$ cat config.mk
export PLATFORM = ihp-sg13g2
export DESIGN_NAME = mem_arbiter_flat
export DESIGN_NICKNAME = d
export VERILOG_FILES = /design/src/rtl/mem_arbiter_if.sv /design/src/rtl/mem_arbiter.sv /design/src/flat_wrapper.sv
export SDC_FILE = /design/constraint.sdc
export NUM_CORES = 1
export LEC_CHECK = 0
export BUFFER_PORTS_ARGS = -buffer_cell sg13g2_buf_2
export CORE_MARGIN = 20
export CORE_UTILIZATION = 32
export CTS_CLUSTER_DIAMETER = 40
export DETAILED_ROUTE_END_ITERATION = 6
export HOLD_SLACK_MARGIN = 0.02
export PLACE_DENSITY = 0.95
export SETUP_SLACK_MARGIN = 0.4
export SLEW_MARGIN = 20
export SYNTH_ARGS = -nofsm -noshare
export SYNTH_HDL_FRONTEND = slang
export SYNTH_SLANG_ARGS = --single-unit
$ cat constraint.sdc
create_clock -name i_clk -period 2.76 [get_ports i_clk]
set_input_delay 0.414 -clock i_clk [delete_from_list [all_inputs] [get_ports i_clk]]
set_output_delay 0.414 -clock i_clk [all_outputs]
set_load 0.02 [all_outputs]
$ cat src/rtl/mem_arbiter_if.sv
// rtl/mem_arbiter_if.sv - fetch/LSU request ports and shared memory port of the arbiter
interface mem_arbiter_if;
  logic        i_if_req;
  logic [31:0] i_if_addr;
  logic        o_if_gnt;
  logic        o_if_rvalid;
  logic [31:0] o_if_rdata;

  logic        i_ls_req;
  logic        i_ls_we;
  logic [31:0] i_ls_addr;
  logic [31:0] i_ls_wdata;
  logic [3:0]  i_ls_bmask;
  logic        o_ls_gnt;
  logic        o_ls_rvalid;
  logic [31:0] o_ls_rdata;

  logic        o_mem_en;
  logic        o_mem_we;
  logic [31:0] o_mem_addr;
  logic [31:0] o_mem_wdata;
  logic [3:0]  o_mem_bmask;
  logic [31:0] i_mem_rdata;

  logic        o_stall;

  modport slave (
    input  i_if_req, i_if_addr, i_ls_req, i_ls_we, i_ls_addr, i_ls_wdata, i_ls_bmask, i_mem_rdata,
    output o_if_gnt, o_if_rvalid, o_if_rdata, o_ls_gnt, o_ls_rvalid, o_ls_rdata,
    output o_mem_en, o_mem_we, o_mem_addr, o_mem_wdata, o_mem_bmask, o_stall
  );

  modport master (
    output i_if_req, i_if_addr, i_ls_req, i_ls_we, i_ls_addr, i_ls_wdata, i_ls_bmask, i_mem_rdata,
    input  o_if_gnt, o_if_rvalid, o_if_rdata, o_ls_gnt, o_ls_rvalid, o_ls_rdata,
    input  o_mem_en, o_mem_we, o_mem_addr, o_mem_wdata, o_mem_bmask, o_stall
  );
endinterface

$ cat src/rtl/mem_arbiter.sv
// rtl/mem_arbiter.sv - two-requester (fetch/LSU) arbiter for one memory port with starvation guard
module mem_arbiter #(
  parameter int RD_LAT     = 1,
  parameter int STARVE_MAX = 4
) (
  input  logic          i_clk,
  input  logic          i_reset,
  mem_arbiter_if.slave  io_bus
);

  typedef enum logic {IDLE, RD_WAIT} state_t;

  localparam logic [2:0] LAT_INIT   = 3'(RD_LAT);
  localparam logic [3:0] STARVE_LIM = 4'(STARVE_MAX);

  state_t     r_state;
  logic [2:0] r_lat_cnt;
  logic [3:0] r_starve_cnt;
  logic       r_owner_ls;

  logic w_idle;
  logic w_if_win;
  logic w_ls_win;
  logic w_rd_done;

  // Grants are decided combinationally from the current requests; reset masks them.
  assign w_idle    = (r_state == IDLE) && !i_reset;
  assign w_if_win  = w_idle && io_bus.i_if_req &&
                     (!io_bus.i_ls_req || (r_starve_cnt == STARVE_LIM));
  assign w_ls_win  = w_idle && io_bus.i_ls_req && !w_if_win;
  assign w_rd_done = (r_state == RD_WAIT) && (r_lat_cnt == 3'd0) && !i_reset;

  assign io_bus.o_if_gnt    = w_if_win;
  assign io_bus.o_ls_gnt    = w_ls_win;

  assign io_bus.o_mem_en    = w_if_win || w_ls_win;
  assign io_bus.o_mem_we    = w_ls_win && io_bus.i_ls_we;
  assign io_bus.o_mem_addr  = w_ls_win ? io_bus.i_ls_addr : io_bus.i_if_addr;
  assign io_bus.o_mem_wdata = io_bus.i_ls_wdata;
  assign io_bus.o_mem_bmask = w_ls_win ? io_bus.i_ls_bmask : 4'hF;

  assign io_bus.o_if_rvalid = w_rd_done && !r_owner_ls;
  assign io_bus.o_ls_rvalid = w_rd_done && r_owner_ls;
  assign io_bus.o_if_rdata  = io_bus.i_mem_rdata;
  assign io_bus.o_ls_rdata  = io_bus.i_mem_rdata;

  assign io_bus.o_stall = !i_reset &&
                          ((io_bus.i_if_req && !w_if_win) ||
                           (io_bus.i_ls_req && !w_ls_win) ||
                           (r_state == RD_WAIT));

  always_ff @(posedge i_clk) begin
    if (i_reset) begin
      r_state      <= IDLE;
      r_lat_cnt    <= 3'd0;
      r_starve_cnt <= 4'd0;
      r_owner_ls   <= 1'b0;
    end else begin
      case (r_state)
        IDLE: begin
          // LSU writes finish in the grant cycle, so only reads occupy the port.
          if (w_if_win || (w_ls_win && !io_bus.i_ls_we)) begin
            r_state    <= RD_WAIT;
            r_lat_cnt  <= LAT_INIT;
            r_owner_ls <= w_ls_win;
          end
        end
        RD_WAIT: begin
          if (r_lat_cnt == 3'd0) begin
            r_state <= IDLE;
          end else begin
            r_lat_cnt <= r_lat_cnt - 3'd1;
          end
        end
        default: r_state <= IDLE;
      endcase

      if (!io_bus.i_if_req || w_if_win) begin
        r_starve_cnt <= 4'd0;
      end else if (r_starve_cnt != STARVE_LIM) begin
        r_starve_cnt <= r_starve_cnt + 4'd1;
      end
    end
  end

endmodule

$ cat src/flat_wrapper.sv
// flat-port wrapper written by rule: the top's interface ports become plain ports
module mem_arbiter_flat 
#(
  parameter int RD_LAT     = 1,
  parameter int STARVE_MAX = 4
)
  (i_clk, i_reset, io_bus_i_if_req, io_bus_i_if_addr, io_bus_i_ls_req, io_bus_i_ls_we, io_bus_i_ls_addr, io_bus_i_ls_wdata, io_bus_i_ls_bmask, io_bus_i_mem_rdata, io_bus_o_if_gnt, io_bus_o_if_rvalid, io_bus_o_if_rdata, io_bus_o_ls_gnt, io_bus_o_ls_rvalid, io_bus_o_ls_rdata, io_bus_o_mem_en, io_bus_o_mem_we, io_bus_o_mem_addr, io_bus_o_mem_wdata, io_bus_o_mem_bmask, io_bus_o_stall);
  mem_arbiter_if io_bus_i ();
  input  logic i_clk;
  input  logic i_reset;
  input wire logic [$bits(io_bus_i.i_if_req)-1:0] io_bus_i_if_req;
  input wire logic [$bits(io_bus_i.i_if_addr)-1:0] io_bus_i_if_addr;
  input wire logic [$bits(io_bus_i.i_ls_req)-1:0] io_bus_i_ls_req;
  input wire logic [$bits(io_bus_i.i_ls_we)-1:0] io_bus_i_ls_we;
  input wire logic [$bits(io_bus_i.i_ls_addr)-1:0] io_bus_i_ls_addr;
  input wire logic [$bits(io_bus_i.i_ls_wdata)-1:0] io_bus_i_ls_wdata;
  input wire logic [$bits(io_bus_i.i_ls_bmask)-1:0] io_bus_i_ls_bmask;
  input wire logic [$bits(io_bus_i.i_mem_rdata)-1:0] io_bus_i_mem_rdata;
  output wire logic [$bits(io_bus_i.o_if_gnt)-1:0] io_bus_o_if_gnt;
  output wire logic [$bits(io_bus_i.o_if_rvalid)-1:0] io_bus_o_if_rvalid;
  output wire logic [$bits(io_bus_i.o_if_rdata)-1:0] io_bus_o_if_rdata;
  output wire logic [$bits(io_bus_i.o_ls_gnt)-1:0] io_bus_o_ls_gnt;
  output wire logic [$bits(io_bus_i.o_ls_rvalid)-1:0] io_bus_o_ls_rvalid;
  output wire logic [$bits(io_bus_i.o_ls_rdata)-1:0] io_bus_o_ls_rdata;
  output wire logic [$bits(io_bus_i.o_mem_en)-1:0] io_bus_o_mem_en;
  output wire logic [$bits(io_bus_i.o_mem_we)-1:0] io_bus_o_mem_we;
  output wire logic [$bits(io_bus_i.o_mem_addr)-1:0] io_bus_o_mem_addr;
  output wire logic [$bits(io_bus_i.o_mem_wdata)-1:0] io_bus_o_mem_wdata;
  output wire logic [$bits(io_bus_i.o_mem_bmask)-1:0] io_bus_o_mem_bmask;
  output wire logic [$bits(io_bus_i.o_stall)-1:0] io_bus_o_stall;
  assign io_bus_i.i_if_req = io_bus_i_if_req;
  assign io_bus_i.i_if_addr = io_bus_i_if_addr;
  assign io_bus_i.i_ls_req = io_bus_i_ls_req;
  assign io_bus_i.i_ls_we = io_bus_i_ls_we;
  assign io_bus_i.i_ls_addr = io_bus_i_ls_addr;
  assign io_bus_i.i_ls_wdata = io_bus_i_ls_wdata;
  assign io_bus_i.i_ls_bmask = io_bus_i_ls_bmask;
  assign io_bus_i.i_mem_rdata = io_bus_i_mem_rdata;
  assign io_bus_o_if_gnt = io_bus_i.o_if_gnt;
  assign io_bus_o_if_rvalid = io_bus_i.o_if_rvalid;
  assign io_bus_o_if_rdata = io_bus_i.o_if_rdata;
  assign io_bus_o_ls_gnt = io_bus_i.o_ls_gnt;
  assign io_bus_o_ls_rvalid = io_bus_i.o_ls_rvalid;
  assign io_bus_o_ls_rdata = io_bus_i.o_ls_rdata;
  assign io_bus_o_mem_en = io_bus_i.o_mem_en;
  assign io_bus_o_mem_we = io_bus_i.o_mem_we;
  assign io_bus_o_mem_addr = io_bus_i.o_mem_addr;
  assign io_bus_o_mem_wdata = io_bus_i.o_mem_wdata;
  assign io_bus_o_mem_bmask = io_bus_i.o_mem_bmask;
  assign io_bus_o_stall = io_bus_i.o_stall;
  mem_arbiter #(.RD_LAT(RD_LAT), .STARVE_MAX(STARVE_MAX)) u_core (.i_clk(i_clk), .i_reset(i_reset), .io_bus(io_bus_i));
endmodule
# ---- Word-level counts from Yosys, hierarchy flattened
# Cells that the tools add are included.
dict set report totals {
  reg_bits 9
  output_inout_bits 139
  elab_cells 50
}
dict set report classes {
  n_addsub 2
  n_eq_ne 4
  muxes 8
  n_bitwise 1
  reduce_logical 31
}
# operator n
set op_table {}
lappend op_table {{$mux W32} 1}
lappend op_table {{$logic_and A1 B1 Y1} 14}
lappend op_table {{$logic_not A1 Y1} 7}
lappend op_table {{$logic_or A1 B1 Y1} 6}
lappend op_table {{$mux W3} 2}
lappend op_table {{$pmux W3 S2} 1}
lappend op_table {{$add A4 B1 Y4 const B} 1}
lappend op_table {{$eq A4 B3 Y1 const B} 1}
lappend op_table {{$mux W4} 1}
lappend op_table {{$ne A2 B2 Y1 const B} 2}
lappend op_table {{$ne A4 B3 Y1 const B} 1}
lappend op_table {{$reduce_and A2 Y1} 2}
lappend op_table {{$logic_not A3 Y1} 1}
lappend op_table {{$sub A3 B1 Y3 const B} 1}
lappend op_table {{$mux W1} 2}
lappend op_table {{$pmux W1 S2} 1}
lappend op_table {{$reduce_or A2 Y1} 1}
lappend op_table {{$not A1 Y1} 1}

# ---- Depth between registers and ports, before layout
# Gate-level depths: netlist (run 1).
dict set report logic_depth {
  ltp_word 11
  depth_mapped 6
  mapped_depth_nobuf 4
}

# ---- Worst setup path before layout (run 1)
# Ideal clock, no wire load.
dict set report synth_timing {
  path_type {input to output}
  start {in io_bus_i_if_req}
  end {out io_bus_o_mem_addr[21]}
  t_arrival_ns 1.051
  path_slack_ns 1.295
  cell_stages 5
  path_buffers 2
  cell_sequence {nand4_1 -> and3_2 -> buf_8 -> buf_16 -> mux2_1}
}
dict set report synth_via {
  elab_chain_cells 5
}
# element line_no
set synth_lines {}
lappend synth_lines {{start: declaration} flat_wrapper.sv:11} ;# input wire logic [$bits(io_bus_i.i_if_req)-1:0] io_bus_i_if_req;
lappend synth_lines {{$logic_and A1 B1 Y1 (2 in a row)} mem_arbiter.sv:28} ;# assign w_if_win = w_idle && io_bus.i_if_req &&
lappend synth_lines {{$logic_not A1 Y1} mem_arbiter.sv:30} ;# assign w_ls_win = w_idle && io_bus.i_ls_req && !w_if_win;
lappend synth_lines {{$logic_and A1 B1 Y1} mem_arbiter.sv:30}
lappend synth_lines {{via io_bus_o_ls_gnt} flat_wrapper.sv:22} ;# output wire logic [$bits(io_bus_i.o_ls_gnt)-1:0] io_bus_o_ls_gnt;
lappend synth_lines {{$mux W32} mem_arbiter.sv:38} ;# assign io_bus.o_mem_addr = w_ls_win ? io_bus.i_ls_addr : io_bus.i_if_addr;
lappend synth_lines {{end: declaration} flat_wrapper.sv:27} ;# output wire logic [$bits(io_bus_i.o_mem_addr)-1:0] io_bus_o_mem_addr;
# The timed path passes the listed nets, and every way through them passes these cells.

# ---- Worst setup path after layout (run 1)
dict set report layout_timing {
  start {in i_reset}
  end {out io_bus_o_mem_addr[15]}
}
dict set report layout_via {
  elab_chain_cells 7
}
# element line_no
set layout_lines {}
lappend layout_lines {{start: declaration} flat_wrapper.sv:10} ;# input logic i_reset;
lappend layout_lines {{$logic_not A1 Y1 (*)} mem_arbiter.sv:27} ;# assign w_idle = (r_state == IDLE) && !i_reset;
lappend layout_lines {{$logic_and A1 B1 Y1 (*)} mem_arbiter.sv:27}
lappend layout_lines {{$logic_and A1 B1 Y1 (2 in a row)} mem_arbiter.sv:28}
lappend layout_lines {{$logic_not A1 Y1} mem_arbiter.sv:30}
lappend layout_lines {{$logic_and A1 B1 Y1 (*)} mem_arbiter.sv:30}
lappend layout_lines {{$mux W32 (*)} mem_arbiter.sv:38}
# Mark *: on every way between the ends. The rest lies on a longest branch, timed or not.

==> results of run 1 <==
-- logic make-up after synthesis --
| group | after synthesis | share of synthesized area [%] |
|---|---|---|
| buffers and inverters | 104 | 35.48 |
| AND/OR/NAND/NOR | 37 | 14.71 |
| multiplexers | 32 | 24.26 |
| AO/OA/AOI/OAI | 14 | 5.609 |
| flip-flops | 9 | 18.42 |
| XOR/XNOR | 2 | 1.213 |
| other | 1 | 0.3033 |
-- cell usage after synthesis (all sizes together) --
cell type  count  area [µm²]
or4            1       14.52
and2           2       18.14
xor2           1       14.52
nand3          2       18.14
mux2          32       580.6
a221oi         1       14.52
or3            1       12.70
xnor2          1       14.52
dfrbpq         9       440.9
a21oi          9       81.65
o21ai          3       27.22
inv            3       16.33
nand2          1       7.258
nor3           5       45.36
buf          101       832.8
nand4          1       10.89
tiehi          1       7.258
or2            1       9.072
and3           1       12.70
nor2b          3       27.22
a22oi          1       10.85
nand3b         2       25.40
nand2b         9       81.65
and4           1       14.52
nor2           7       54.43
-- layer usage --
| layer | global-route usage (%) | wire, µm | part of all wire, % |
|---|---|---|---|
| Metal2 | 13.79 | 3730 | 53 |
| Metal3 | 8.891 | 3119 | 44 |
| Metal4 | 0.9569 | 253 | 3.6 |
| Metal5 | 0 | 0 | 0 |
-- how the worst min path moves through the flow --
| stage | start | endpoint | slack, ps | cells past startpoint |
|---|---|---|---|---|
| 2_1_floorplan | u_core.r_lat_cnt[2] | u_core.r_lat_cnt[2] | 260 | 2 |
| 3_3_place_gp | u_core.r_lat_cnt[2] | u_core.r_lat_cnt[2] | 280 | 2 |
| 3_5_place_dp | u_core.r_lat_cnt[2] | u_core.r_lat_cnt[2] | 280 | 2 |
| 4_1_cts | u_core.r_lat_cnt[2] | u_core.r_lat_cnt[2] | 290 | 2 |
| 5_1_grt | u_core.r_lat_cnt[2] | u_core.r_lat_cnt[2] | 300 | 2 |
| 6_report | u_core.r_lat_cnt[2] | u_core.r_lat_cnt[2] | 290 | 2 |
-- flip-flops by register name (all words and copies together), names as in the netlist --
signal               count
u_core.r_lat_cnt         3
u_core.r_state           1
u_core.r_starve_cnt      4
u_core.r_owner_ls        1
-- per-stage QoR --
| stage | hold WS (ps) | area, µm² |
|---|---|---|
| floorplan | 261.2 | 2451 |
| global placement | 281.6 | 2720 |
| detailed placement | 279.7 | 2720 |
| CTS | 290.9 | 2769 |
| global route | 299.4 | 2769 |
| finish | 292.4 | 2769 |
-- power breakdown --
part	internal, µW	total (µW)	switching [µW]
Clock	40.9	71.0	29.9
Combinational	85.8	163	76.9
Sequential	183	187	3.69
Total	310	421	111
-- worst max-delay path, stage by stage --
cell and delay (ps):
buf_2 60, nor2_1 100, and3_2 240, buf_1 200, buf_1 240, mux2_1 210
buf_2 100
-- area by class of cell --
cell class	instances	area share (%)
timing repair buffer	123	39.78
multi-input combinational	85	39.58
sequential	9	15.92
tie	9	2.359
clock buffer	3	1.573
inverter	3	0.5898
clock inverter	1	0.1966
==> impl_metrics.tcl, run 1 <==
set metrics [dict create \
    status "finished clean" \
    setup_viol 0 \
    netlist_area_mm2 0.002393 \
    die_y_um 126.5 \
    grt_overflow_total 0 \
    cts_setup_buffers 0 \
    finish.utilization_pct 38.75 \
    coreArea_mm2 0.007145 \
    fp.dieArea_mm2 0.01600 \
    final_common_cell "buf_2" \
    slew_violations 0 \
    synthCells 199 \
    root_buffer "buf_4" \
    grt_max_degree 9 \
    syn_area_per_cell_um2 12.03 \
    worstReg2RegEnd "u_core.r_starve_cnt[2]" \
    worst_ep_arrival_time_ps 1580 \
    cts_made_buffers 3 \
    yosysUniqueCellTypes 29 \
    synth_seq_cells 9 \
    relSlewSlack_pct 92.18 \
    skew_ps 2.847 \
    grt_pass1_vias 1389 \
    placed_cells 229 \
    tns_ps 0 \
    clkSinkCount 9 \
    rows 22 \
    period_share_pct 72.08 \
    fp.dieW_um 126.5 \
    layout_common_cells "buf_2, mux2_1" \
    cts_buffer_depth 2 \
    hold_buffers 0 \
    portBuffers 115 \
    cts_tree "built" \
    startpoint_type "primary input" \
    firstDrtPassIters 4 \
    io_pins 276 \
    clk_pin_slew_ps 40 \
    syn_to_final_growth_pct 15.69 \
    total_power_uw 420.6 \
    final_nets 371 \
    taps 0 \
    tightest_slew_ps 196.2 \
    startpoint "i_reset" \
    htree_num_levels 1 \
    cellLeakagePower_uw 0.2931 \
    antenna_found_initial 0 \
    hp-class "flop to flop" \
    ir_worst_vdd_mv 1.216 \
    vias 1269 \
    crit_type "primary input to output pin" \
    pre_cts_ws_ps 737.8 \
    ff_latch_area_um2 440.9 \
    drtIter0Drc 66 \
    ctsResizeCount 0 \
    yosys_warnings 1 \
    rsz0062_at_grt "false" \
    cp_max_fo 8 \
    fill_cells 455 \
    clk_latency_ps 170 \
    antenna_left 0 \
    worst-endpoint-required_ps 2350 \
    worstRegToRegCells 5 \
    drt-total-wl_um 7103 \
    critPathCaptureType "output pin" \
    post-route-drc-count 0 \
    crit_end "io_bus_o_mem_addr[15]" \
    power_density_mw_per_mm2 151.9 \
    layout_min_cycle_time_ps 1989 \
    start_util_pct 33.49 \
    place.gp.congestion 0.5482 \
    rr_startpoint "u_core.r_state" \
    grt_use_total_pct 5.722 \
    wl_per_cell_um 30.48 \
    hold_viol 0 \
    max_freq_mhz 502.7 \
    vias_per_cell 5.446 \
    grt_pass1_wl_um 10190 \
    seq_area_frac_synth_pct 18.42 \
    final_layout_size_suffix_gt1_share_pct 51.50 \
    fin_ws_ps 770.7 \
    instances_no_fill 233 \
    drv_fanout 0 \
    multi_input_area_mm2 0.001096 \
    drv_cap 0 \
    dp_hpwl_um 6425 \
    regToRegSetupSlack_ps 1780 \
    antennaDiodeCount 0 \
]
Power figures use the tool's default switching activity.
==> inputs of run 2 (changes only) <==
--- a/config.mk
+++ b/config.mk
@@ -7,11 +7,11 @@
 export LEC_CHECK = 0
 export BUFFER_PORTS_ARGS = -buffer_cell sg13g2_buf_2
 export CORE_MARGIN = 20
-export CORE_UTILIZATION = 32
+export CORE_UTILIZATION = 30
 export CTS_CLUSTER_DIAMETER = 40
 export DETAILED_ROUTE_END_ITERATION = 6
 export HOLD_SLACK_MARGIN = 0.02
-export PLACE_DENSITY = 0.95
+export PLACE_DENSITY = 0.91
 export SETUP_SLACK_MARGIN = 0.4
 export SLEW_MARGIN = 20
 export SYNTH_ARGS = -nofsm -noshare
==> constraint.sdc (replaced) <==
create_clock -name i_clk -period 2 [get_ports i_clk]
set_input_delay 0.3 -clock i_clk [delete_from_list [all_inputs] [get_ports i_clk]]
set_output_delay 0.3 -clock i_clk [all_outputs]
set_load 0.02 [all_outputs]
==> run 2 against run 1 <==
Net effect:
- combinational power rose by 39%
- global-route usage barely moved
- final area rose by 2.0%
- critical path type is now flop to output pin
- largest power group unchanged
==> impl_metrics.tcl, run 2 (synthesized netlist as in run 1, its figures left out) <==
set metrics [dict create \
    pre_cts_ws_ps 444.7 \
    final_layout_size_suffix_gt1_share_pct 52.94 \
    drv_fanout 0 \
    grt_max_degree 9 \
    clk_pin_slew_ps 40 \
    largest_reg_flops 4 \
    grt_pass1_vias 1333 \
    antenna_found_initial 0 \
    coreArea_mm2 0.007385 \
    rsz0062_at_grt "false" \
    vias 1285 \
    worst_ep_arrival_time_ps 1190 \
    final_common_cell "buf_2" \
    portBuffers 115 \
    wl_per_cell_um 32.86 \
    place.gp.congestion 0.5313 \
    dp_hpwl_um 6983 \
    fp.dieArea_mm2 0.01672 \
    root_buffer "buf_4" \
    status "finished clean" \
    grt_use_total_pct 5.763 \
    critical-path-max-stage-delay_ps 210 \
    clk_latency_ps 170 \
    die_y_um 129.3 \
    skew_ps 1.456 \
    cellLeakagePower_uw 0.3003 \
    path_cells "nor2_2 -> nand4_1 -> and3_2 -> buf_2 -> mux2_1 -> buf_2" \
    fill_cells 495 \
    cp_slowest_cell "dfrbpq_1" \
    clkSinkCount 9 \
    tns_ps 0 \
    drtIter0Drc 63 \
    crit_type "flop to output pin" \
    regMostFlops "u_core.r_starve_cnt" \
    io_pins 276 \
    layout_common_cells "buf_2, mux2_1" \
    drv_cap 0 \
    worst-endpoint-required_ps 1700 \
    cts_buffer_depth 2 \
    relSlewSlack_pct 93.63 \
    post-route-drc-count 0 \
    ir_worst_vdd_mv 2.457 \
    setup_viol 0 \
    period_share_pct 74.54 \
    startpoint_type "flop" \
    grt_pass1_wl_um 10470 \
    rows 22 \
    vias_per_cell 5.399 \
    final_nets 376 \
    layout_min_cycle_time_ps 1491 \
    critPathCaptureType "output pin" \
    fp.dieW_um 129.3 \
    reg_top3 "u_core.r_starve_cnt (4), u_core.r_lat_cnt (3)" \
    cts_tree "built" \
    hold_viol 0 \
    antennaDiodeCount 0 \
    syn_to_final_growth_pct 17.97 \
    firstDrtPassIters 4 \
    critPathMostFrequentCell "buf_2" \
    path_buf_inv 2 \
    cp_max_fo 8 \
    max_freq_mhz 670.8 \
    cts_made_buffers 3 \
    tightest_slew_ps 159.6 \
    hp-class "flop to flop" \
    taps 0 \
    htree_num_levels 1 \
    fin_ws_ps 509.3 \
    start_util_pct 32.41 \
    drt-total-wl_um 7821 \
    power_density_mw_per_mm2 207.9 \
    slew_violations 0 \
    antenna_left 0 \
    crit_family "simple AND/OR/NAND/NOR gates" \
    grt_overflow_total 0 \
]
[run 2: cell count changes in the layout (fill, tap and decap cells not counted), sizes merged]
cell	delta
buf	+5
[run 2: through the flow]
stage	hold slack [ps]	cell area, µm²	total power (µW)	std cells	util (%)
after floorplan	261.2	2451	488.1	207	-
after detailed placement	283.2	2720	488.8	229	36.83
after global routing	318.7	2823	619.2	238	38.23
after CTS	296.6	2781	592.5	234	37.67
after global placement	278.3	2720	485.3	229	36.83
final	293.1	2823	587.0	238	38.23
[run 2: routing by layer]
metal	global-route usage [%]	wire length, µm
Metal5	0	1
Metal4	1.312	368
Metal3	7.928	2931
Metal2	14.80	4519
[run 2: power breakdown]
| part | internal [µW] | switching (µW) |
|---|---|---|
| Clock | 56.5 | 44.0 |
| Combinational | 121 | 106 |
| Sequential | 253 | 6.91 |
| Total | 430 | 157 |
[run 2: path summary, 6_finish.rpt]
kind	start	to	slack, ps	cells after the start
setup / recovery	u_core.r_starve_cnt[1]	io_bus_o_mem_addr[19]	510	6
hold / removal	u_core.r_lat_cnt[2]	u_core.r_lat_cnt[2]	290	2
setup reg to reg	u_core.r_starve_cnt[1]	u_core.r_lat_cnt[0]	1110	5
hold reg to reg	u_core.r_lat_cnt[2]	u_core.r_lat_cnt[2]	290	2
[run 2: area by class of cell]
class	instances	area, µm²	area share, %
timing repair buffer	128	1152	40.81
multi-input combinational	85	1100	38.95
sequential	9	440.9	15.62
tie	9	65.32	2.314
clock buffer	3	43.55	1.542
inverter	3	16.33	0.5784
clock inverter	1	5.443	0.1928
[run 2: worst register-to-register path, stage delays in order (launching register included)]
cell and delay [ps]:
dfrbpq_1 210, nor2_2 100, nand4_1 140, buf_1 100, buf_1 80, a221oi_1 120
[run 2: timing repair]
action	in CTS	in global routing
setup buffers	1	4
pin swaps	1	2
hold buffers	0	0
gates resized for setup	3	4
setup endpoints to repair	33	36
==> inputs of run 3 (changes only) <==
--- a/config.mk
+++ b/config.mk
@@ -5,13 +5,14 @@
 export SDC_FILE = /design/constraint.sdc
 export NUM_CORES = 1
 export LEC_CHECK = 0
+export ABC_AREA = 1
 export BUFFER_PORTS_ARGS = -buffer_cell sg13g2_buf_2
 export CORE_MARGIN = 20
-export CORE_UTILIZATION = 30
+export CORE_UTILIZATION = 27
 export CTS_CLUSTER_DIAMETER = 40
 export DETAILED_ROUTE_END_ITERATION = 6
 export HOLD_SLACK_MARGIN = 0.02
-export PLACE_DENSITY = 0.91
+export PLACE_DENSITY = 0.86
 export SETUP_SLACK_MARGIN = 0.4
 export SLEW_MARGIN = 20
 export SYNTH_ARGS = -nofsm -noshare
==> constraint.sdc (replaced) <==
create_clock -name i_clk -period 1.3 [get_ports i_clk]
set_input_delay 0.195 -clock i_clk [delete_from_list [all_inputs] [get_ports i_clk]]
set_output_delay 0.195 -clock i_clk [all_outputs]
set_load 0.02 [all_outputs]
==> run 3 against run 2 <==
Net effect:
- the flow now finishes with violations (setup timing)
- clock skew increased by 2.1 ps
- first-iteration DRC count increased by 29%
- flip-flop and latch count unchanged
- utilization increased by 6.7 points
- sequential power increased by 56%
- sequential share of layout area decreased by 4.0 points
- final area increased by 37%
- wire length increased by 23%
- total power increased by 95%
- largest cell class unchanged
==> impl_metrics.tcl, run 3 <==
set metrics [dict create \
    status "complete, but fails checks" \
    violations "setup timing" \
    taps 0 \
    synth.area.mux_share_pct 24.10 \
    grt_max_degree 9 \
    synthCells 206 \
    finish.utilization_pct 44.92 \
    final_nets 400 \
    worstReg2RegEnd "u_core.r_lat_cnt[0]" \
    yosysUniqueCellTypes 22 \
    grt_overflow_total 0 \
    final_layout_size_suffix_gt1_share_pct 75.95 \
    hold_viol 0 \
    setup_viol 31 \
    yosysTopAreaCellShare_pct 28.66 \
    min_from "io_bus_i_ls_we" \
    fp.dieArea_mm2 0.01820 \
    power_density_mw_per_mm2 297.0 \
    start_util_pct 28.34 \
    layout_common_cells "buf_2, buf_8, mux2_2" \
    antennaDiodeCount 0 \
    synth_most_common_cell "buf_1" \
    layout_min_cycle_time_ps 1362 \
    vias 1507 \
    cellLeakagePower_uw 0.3515 \
    root_buffer "buf_4" \
    yosys_warnings 1 \
    worst_ep_arrival_time_ps 1170 \
    clk_pin_slew_ps 40 \
    regMostFlops "u_core.r_starve_cnt" \
    max_freq_mhz 734.1 \
    largest_reg_flops 4 \
    synth_comb_area_leader "buffers and inverters" \
    clkSinkCount 9 \
    rsz0062_at_grt "true" \
    tightest_slew_ps 180.2 \
    cts_made_buffers 3 \
    netlist_area_mm2 0.002431 \
    cp_max_fo 5 \
    startpoint_type "flop" \
    slew_violations 0 \
    worst-endpoint-required_ps 1110 \
    relSlewSlack_pct 92.81 \
    dp_hpwl_um 6823 \
    portBuffers 115 \
    regToRegSetupSlack_ps 110 \
    min_delay_path_depth 4 \
    drt-total-wl_um 9650 \
    grt_use_total_pct 6.468 \
    htree_num_levels 1 \
    min_to "u_core.r_owner_ls" \
    skew_ps 3.538 \
    grt_pass1_wl_um 12160 \
    ys.flop_type "dfrbpq_1" \
    seq_area_frac_synth_pct 18.13 \
    antenna_found_initial 0 \
    synth_top_area_cell "buf_1" \
    worstRegToRegCells 10 \
    synth_compound_area_share_pct 1.866 \
    ir_worst_vdd_mv 5.541 \
    die_y_um 134.9 \
    rr_startpoint "u_core.r_starve_cnt[0]" \
    cts_buffer_depth 2 \
    rows 24 \
    fp.dieW_um 134.9 \
    post-route-drc-count 0 \
    synthXorXnorAreaFrac_pct 0.5970 \
    syn_to_final_growth_pct 58.51 \
    reg_top3 "u_core.r_starve_cnt (4), u_core.r_lat_cnt (3)" \
    synth_commonest_cells "buf_1, mux2_1, inv_1" \
    drtIter0Drc 81 \
    antenna_left 0 \
    clk_latency_ps 170 \
    synth_area_leaders "buf_1, mux2_1, dfrbpq_1" \
    vias_per_cell 5.752 \
    syn_area_per_cell_um2 11.80 \
    firstDrtPassIters 4 \
    critPathCaptureType "output pin" \
    fin_ws_ps -62.30 \
    worst_hold_slack_ps 301.1 \
    grt_pass1_vias 1462 \
    wl_per_cell_um 36.83 \
    io_pins 276 \
    place.gp.congestion 0.5929 \
    cts_tree "built" \
    coreArea_mm2 0.008578 \
    drv_cap 0 \
    final_common_cell "buf_2" \
    drv_fanout 0 \
    crit_type "flop to output pin" \
    synth-simple-area-share_pct 15.45 \
    hp-class "primary input to flop" \
    pre_cts_ws_ps 33.54 \
    fin_area_mm2 0.003854 \
    placed_area_mm2 0.002812 \
    synth_seq_cells 9 \
    period_share_pct 104.8 \
]
-- run 3: cell types whose count changed after synthesis, sizes merged, moves of 5 or more --
cell    before  now
nand2        1   15
inv          3   14
a21oi        9    4
nand2b       9    4
nor2         7   12
-- run 3: power by group --
part / internal [µW] / switching, µW
sequential: 395 / 7.68
combinational: 360 / 231
clock: 86.9 / 64.6
-- run 3: kinds of logic after synthesis --
group / after synthesis
xor+xnor: 1
buf+inv: 115
mux: 32
flops: 9
compound gates: 5
simple gates: 43
other cells: 1
-- run 3: timing repair --
action / in CTS / in global routing
setup endpoints to repair: 49 / 52
resized for setup: 60 / 23
setup buffers: 14 / 7
hold buffers: 0 / 0
pin swaps: 6 / 7
-- run 3: critical path, stage by stage (launching register included) --
cell	delay, ps
dfrbpq_2	190
nor2_2	80
nand2_2	80
nand2_2	50
nand2_2	70
nand2_2	70
buf_8	100
buf_16	70
mux2_2	180
buf_8	90
-- run 3: through the flow --
step / setup TNS (ps) / total power [µW] / instances
after CTS: -179.4 / 1084 / 255
after floorplan: 0 / 776.2 / 214
after detailed placement: 0 / 770.8 / 237
after global placement: 0 / 762.7 / 237
after global routing: -3507 / 1181 / 262
final: -1582 / 1145 / 262
-- run 3: worst max path at each step --
stage                     slack, ps                     to  depth (start not counted)              startpoint
after floorplan                 310   io_bus_o_mem_addr[0]                          9  u_core.r_starve_cnt[2]
after global placement           60   io_bus_o_mem_addr[5]                          8         io_bus_i_ls_req
after global routing           -120  io_bus_o_mem_addr[31]                          9  u_core.r_starve_cnt[0]
final                           -60  io_bus_o_mem_addr[26]                          9  u_core.r_starve_cnt[0]
after detailed placement         30   io_bus_o_mem_addr[4]                          8         io_bus_i_ls_req
after CTS                       -20   io_bus_o_mem_addr[4]                         10  u_core.r_starve_cnt[2]
-- run 3: layer usage --
| layer | track usage, % | up-vias | wire [µm] |
|---|---|---|---|
| Metal5 | 0 | - | 9 |
| Metal4 | 0.3953 | 2 | 631 |
| Metal3 | 9.145 | 82 | 3643 |
| Metal2 | 17.44 | 757 | 5366 |
| Metal1 | - | 666 | - |
-- run 3: area by class of cell --
type / instances / area, µm²
clock buffers: 3 / 43.55
tie cells: 9 / 65.32
clock inverters: 1 / 5.443
inverters: 14 / 96.16
fillers: 469 / 4725
flip-flops and latches: 9 / 448.2
multi-input cells: 81 / 1167
repair buffers: 145 / 2029
